File: src/rtl/fir_serial_seq.sv
`default_nettype none
// ============================================================================
// Module   : fir_serial_seq
// Brief    : Time-multiplexed FIR sequencer; one shared signed MAC walks all
//            NUM_TAPS taps per accepted sample. Optional macro
//            FIR_SEQ_MUL_PIPE_EN registers the product and adds a DRAIN state.
// Revision : 1.0 - initial release
// ============================================================================
module fir_serial_seq #(
   parameter int INPUT_WIDTH  = 16,
   parameter int COEFF_WIDTH  = 8,
   parameter int OUTPUT_WIDTH = 26,
   parameter int NUM_TAPS     = 37,
   parameter int ACC_WIDTH    = 32,
   parameter int OUT_SHIFT    = 0
) (
   input  logic                          clk,
   input  logic                          rst,
   input  logic                          valid_in,
   output logic                          ready_in,
   input  logic [INPUT_WIDTH-1:0]        din,
   output logic                          valid_out,
   output logic [OUTPUT_WIDTH-1:0]       dout,
   input  logic                          coef_we,
   input  logic [$clog2(NUM_TAPS)-1:0]   coef_addr,
   input  logic [COEFF_WIDTH-1:0]        coef_wdata,
   output logic                          busy
);

   localparam int              c_aw   = $clog2(NUM_TAPS);
   localparam int              c_pw   = INPUT_WIDTH + COEFF_WIDTH;
   localparam logic [c_aw-1:0] c_last = c_aw'(NUM_TAPS - 1);

   localparam logic [1:0] c_st_idle  = 2'd0;
   localparam logic [1:0] c_st_mac   = 2'd1;
`ifdef FIR_SEQ_MUL_PIPE_EN
   localparam logic [1:0] c_st_drain = 2'd2;
`endif
   localparam logic [1:0] c_st_done  = 2'd3;

   logic [1:0]                    r_state;
   logic [1:0]                    w_next_state;
   logic [c_aw-1:0]               r_wr_ptr;
   logic [c_aw-1:0]               r_rd_ptr;
   logic [c_aw-1:0]               r_k;
   logic signed [ACC_WIDTH-1:0]   r_acc;
   logic [OUTPUT_WIDTH-1:0]       r_dout;
   logic signed [INPUT_WIDTH-1:0] r_hist [NUM_TAPS];
   logic signed [COEFF_WIDTH-1:0] r_coef [NUM_TAPS];
   logic signed [c_pw-1:0]        w_prod;
   logic signed [ACC_WIDTH-1:0]   w_addend;
   logic signed [ACC_WIDTH-1:0]   w_acc_next;
   logic                          w_coef_wr;

   // Both operands are sign-extended to the full product width before multiplying.
   assign w_prod     = c_pw'(r_hist[r_rd_ptr]) * c_pw'(r_coef[r_k]);
   assign w_acc_next = r_acc + w_addend;
   assign w_coef_wr  = coef_we && (r_state == c_st_idle)
                       && ({1'b0, coef_addr} < (c_aw + 1)'(NUM_TAPS));
   assign dout       = r_dout;

`ifdef FIR_SEQ_MUL_PIPE_EN
   logic signed [c_pw-1:0] r_prod;
   assign w_addend = ACC_WIDTH'(r_prod);

   always_ff @(posedge clk) begin
      if (rst || (r_state == c_st_idle)) begin
         r_prod <= '0;
      end else if (r_state == c_st_mac) begin
         r_prod <= w_prod;
      end
   end
`else
   assign w_addend = ACC_WIDTH'(w_prod);
`endif

   always_ff @(posedge clk) begin
      if (rst) begin
         r_state <= c_st_idle;
      end else begin
         r_state <= w_next_state;
      end
   end

   always_comb begin
      w_next_state = r_state;
      unique case (r_state)
         c_st_idle: begin
            if (valid_in) w_next_state = c_st_mac;
         end
         c_st_mac: begin
            if (r_k == c_last) begin
`ifdef FIR_SEQ_MUL_PIPE_EN
               w_next_state = c_st_drain;
`else
               w_next_state = c_st_done;
`endif
            end
         end
`ifdef FIR_SEQ_MUL_PIPE_EN
         c_st_drain: w_next_state = c_st_done;
`endif
         default: w_next_state = c_st_idle;
      endcase
   end

   always_comb begin
      ready_in  = 1'b0;
      busy      = 1'b1;
      valid_out = 1'b0;
      unique case (r_state)
         c_st_idle: begin
            ready_in = 1'b1;
            busy     = 1'b0;
         end
         c_st_done: valid_out = 1'b1;
         default: ;
      endcase
   end

   // dout is loaded on the final accumulate so it is already valid in DONE.
   always_ff @(posedge clk) begin
      if (rst) begin
         r_wr_ptr <= '0;
         r_rd_ptr <= '0;
         r_k      <= '0;
         r_acc    <= '0;
         r_dout   <= '0;
         for (int i = 0; i < NUM_TAPS; i++) begin
            r_hist[i] <= '0;
            r_coef[i] <= '0;
         end
      end else begin
         if (w_coef_wr) r_coef[coef_addr] <= coef_wdata;
         unique case (r_state)
            c_st_idle: begin
               if (valid_in) begin
                  r_hist[r_wr_ptr] <= din;
                  r_rd_ptr         <= r_wr_ptr;
                  r_k              <= '0;
                  r_acc            <= '0;
               end
            end
            c_st_mac: begin
               r_acc    <= w_acc_next;
               r_rd_ptr <= (r_rd_ptr == '0) ? c_last : r_rd_ptr - 1'b1;
               r_k      <= r_k + 1'b1;
`ifndef FIR_SEQ_MUL_PIPE_EN
               if (r_k == c_last) r_dout <= w_acc_next[OUT_SHIFT+OUTPUT_WIDTH-1:OUT_SHIFT];
`endif
            end
`ifdef FIR_SEQ_MUL_PIPE_EN
            c_st_drain: begin
               r_acc  <= w_acc_next;
               r_dout <= w_acc_next[OUT_SHIFT+OUTPUT_WIDTH-1:OUT_SHIFT];
            end
`endif
            c_st_done: begin
               r_wr_ptr <= (r_wr_ptr == c_last) ? '0 : r_wr_ptr + 1'b1;
            end
            default: ;
         endcase
      end
   end

endmodule
`default_nettype wire
File: config.mk
export PLATFORM = ihp-sg13g2
export DESIGN_NAME = fir_serial_seq
export DESIGN_NICKNAME = d
export VERILOG_FILES = /design/src/rtl/fir_serial_seq.sv
export SDC_FILE = /design/constraint.sdc
export NUM_CORES = 2
export LEC_CHECK = 0
export BUFFER_PORTS_ARGS = -buffer_cell sg13g2_buf_4
export CORE_ASPECT_RATIO = 1.75
export CORE_UTILIZATION = 40
export DETAILED_ROUTE_END_ITERATION = 8
export GPL_ROUTABILITY_DRIVEN = 0
export HOLD_SLACK_MARGIN = 0.08
export PLACE_DENSITY = 0.58
export SLEW_MARGIN = 20
export SYNTH_ARGS = -nofsm -noshare
export SYNTH_HDL_FRONTEND = slang
export SYNTH_SLANG_ARGS = --single-unit
export TNS_END_PERCENT = 50
File: constraint.sdc
create_clock -name clk -period 5 [get_ports clk]
set_clock_uncertainty 0.15 [all_clocks]
set_input_delay 1 -clock clk [delete_from_list [all_inputs] [get_ports clk]]
set_output_delay 1 -clock clk [all_outputs]
set_load 0.02 [all_outputs]
==> impl_metrics.py <==
metrics = {
    "synthesis": {
        "synth-warning-count": 3,
        "synthCells": 7440,
        "synthMostInstantiatedCell": "dfrbpq_1",
        "post_synth.cell_area_avg_um2": 19.40,
        "synthDominantCellAreaShare": 0.4765,
        "yosysTopAreaCell": "dfrbpq_1",
        "yosys_register_bits": 1404,
        "ys_top_cells_by_count": "1404 x dfrbpq_1, 947 x mux2_1, 732 x nand2_1",
        "dominantRegCellSynth": "dfrbpq_1",
        "mappedNetlistArea_mm2": 0.1443,
        "ys_types": 43,
        "synth.yosys.seq_area_share": 0.4765,
        "synth.top_cells.by_area": "dfrbpq_1 48%, mux2_1 12%, mux4_1 9.1%",
    },
    "floorplan": {
        "ioPinCount": 63,
        "die_w_um": 489.1,
        "dieHeight_um": 829.7,
        "die_area_mm2": 0.4058,
        "core_mm2": 0.3584,
        "start_util": 0.4028,
        "number_of_tapcells": 0,
        "floorplan.rows": 209,
    },
    "power_and_ir_drop": {
        "switching_share": 0.1609,
        "cellPowerDensity_mw_per_mm2": 159.2,
        "power_share_of_the_clock_group": 0.382,
        "share_seq_of_total_power": 0.562,
        "comb_power_share": 0.056,
        "ir_drop_mv": 9.538,
        "power.net_switching_uw": 4375,
        "static_leakage_uw": 12.72,
        "cell_internal_pwr_uw": 22800,
    },
    "placed_design": {
        "post_dp_cell_area_mm2": 0.1589,
        "port_buffers": 62,
        "detailedPlacementHpwl_um": 264100,
        "place_inst": 9445,
    },
    "sta": {
        "finalSetupViolations": 0,
        "rsz0062_at_grt": "yes",
        "fanout_violations": 0,
        "max_clock_freq_mhz": 202.4,
        "final-hold-violation-count": 0,
        "max_slew.worst_pin.slew_ns": 0.7421,
        "timing.final.crit_share": 0.9881,
        "layout_min_cycle_time_ns": 4.941,
        "fin_setup_tns_ns": 0,
        "final.hold.worst_slack_ns": 0.1451,
        "timing.max_slew.rel_slack": 0.7040,
        "report.final.slew_viol_count": 0,
    },
    "detailed_routing": {
        "dr_total_vias": 60380,
        "route.detailed.wl_per_inst_um": 34.44,
        "dr.pass1.iters": 6,
        "maxUsedRoutingLayer": "Metal5",
        "routed-wl-metal4_um": 17280,
        "post-route-drc-count": 0,
        "metal3_wl_post_dr_um": 121200,
        "drtAntennaViolNets": 0,
        "wl_um": 336100,
        "avgViaCountPerCell": 6.187,
        "drt_iter0_drc": 4030,
        "drt-metal2-wl_um": 197500,
    },
    "worst_setup_path": {
        "crit_arrival_ns": 5.08,
        "rr_worst_depth": 33,
        "critPathMaxFanout": 8,
        "worst_path_most_repeated_cell": "o21ai_1",
        "worstPathRequired_ns": 5.14,
        "worst-r2r-setup-slack_ns": 0.06,
        "critPathLaunchType": "flip-flop",
        "cp-end-kind": "flip-flop",
        "crit_path_max_incr_delay_ns": 0.24,
        "critical-path-slowest-cell": "dfrbpq_1",
        "timing.setup.critical_path_class": "reg2reg",
        "regToRegEndpoint": "r_acc[22]",
    },
    "global_routing": {
        "grt_util_all_layers": 0.1037,
        "first_global_vias": 60200,
        "grt-ovfl-total": 0,
        "antenna_found_initial": 6,
        "grt_max_degree": 9,
        "grt_first_pass_wirelength_um": 484900,
    },
    "worst_hold_path": {
        "worstHoldEndpoint": "r_hist[6][10]",
        "worstHoldStart": "r_hist[6][10]",
        "hp-class": "reg2reg",
        "hold-path-cell-count": 2,
    },
    "run_status": {
        "run_status": "complete, no violations",
    },
    "cts": {
        "worst_skew_pair_later_pin_latency_ns": 0.41,
        "tritoncts.num_buffers": 217,
        "cts-root-buf": "buf_16",
        "clock_sinks": 1404,
        "cts-htree-levels": 5,
        "cts_buffer_depth": 4,
        "post_cts_hold_buffer_count": 0,
        "cts_tree": "done",
        "clk_transition_reported_paths_ns": 0.03,
    },
    "final_layout": {
        "finish.utilization": 0.4766,
        "finalNonFillerCells": 9759,
        "areaGrowthSynthToFinish_pct": 18.33,
        "layout-drive-gt1-share": 0.08212,
        "num-nets-final": 9773,
        "num-fill-cells": 20340,
        "finalInstanceArea_mm2": 0.1708,
    },
    "flow_run": {
        "maxCapViolations": 0,
    },
}
[routing by layer]
| metal | track usage | up-vias |
|---|---|---|
| Metal1 | - | 30230 |
| Metal5 | 0 | - |
| Metal4 | 0.008118 | 6 |
| Metal2 | 0.2835 | 28520 |
| Metal3 | 0.1361 | 1628 |
[cell type report]
type,count,area [µm²],share of cell area
multi-input cells,5037,65630,0.3843
tie cells,1404,10190,0.05966
repair buffers,1624,15290,0.08954
inverters,51,290.3,0.001700
diodes,5,27.22,0.0001593
clock buffers,233,10570,0.06188
clock inverters,1,10.89,0.00006374
flip-flops and latches,1404,68790,0.4027
[flip-flops by register name, summed over array words and instances (netlist names), named ones only]
name,count
r_k,6
r_acc,26
r_hist,1024
r_state,2
r_rd_ptr,6
dout,26
r_coef,296
r_wr_ptr,6
[worst max-delay path, delay by kind of cell, from the launching register on]
| family | cells | cell delay [ns] |
|---|---|---|
| buf+inv | 6 | 0.86 |
| flops | 1 | 0.24 |
| compound gates | 14 | 1.85 |
| xor+xnor | 2 | 0.27 |
| simple gates | 11 | 1.47 |
[kinds of logic after synthesis]
family          count (synthesis)  synth area share
buf+inv                       998           0.07027
other cells                     1        0.00005028
simple gates                 2420            0.1439
mux                          1292            0.2101
compound gates               1059           0.07236
xor+xnor                      266           0.02675
flops                        1404            0.4765
[stage by stage]
stage	setup WS, ns	power, µW
floorplan	0.6764	16490
global placement	-0.5038	16870
detailed placement	-0.5074	16870
CTS	0.01123	27170
global route	-0.2976	27710
finish	0.05934	27180
[cells in the final DEF (no fill, tap or decap), types with 29 or more instances in the layout]
cell and instances:
buf_1 1191, dfrbpq_1 1400, nand2b_1 498, a221oi_1 43, nand3_1 69, inv_1 46, mux4_1 345, nor3_1 72
xnor2_1 200, a22oi_1 122, buf_16 246, buf_8 104, and2_1 51, a21oi_1 178, xor2_1 66, or2_1 29
nand4_1 35, o21ai_1 613, mux2_1 942, nand2_1 718, tiehi 1404, buf_2 180, buf_4 136, a21o_1 80
nor2_1 288, nor2b_1 470
[how the worst max path moves through the flow]
stage	startpoint	to	slack [ns]	depth (start not counted)
after CTS	flip-flop	dout[24]	0.01	35
final	flip-flop	r_acc[22]	0.06	33
after global routing	flip-flop	dout[24]	-0.30	37
after floorplan	flip-flop	r_acc[22]	0.68	35
after global placement	flip-flop	dout[24]	-0.50	34
after detailed placement	flip-flop	dout[22]	-0.51	34
[power by group through the flow]
stage          Sequential (µW)  Clock [µW]  Combinational [µW]
5_1_grt                  15300       10800                1630
4_1_cts                  15300       10400                1490
3_3_place_gp             15400           0                1470
3_5_place_dp             15400           0                1480
6_report                 15300       10400                1530
2_1_floorplan            15400           0                1110
[timing repair]
action,in CTS,in global routing
setup buffers,12,64
setup endpoints to repair,20,15
pin swaps,26,123
gates resized for setup,46,124
Power figures use the tool's default switching activity.
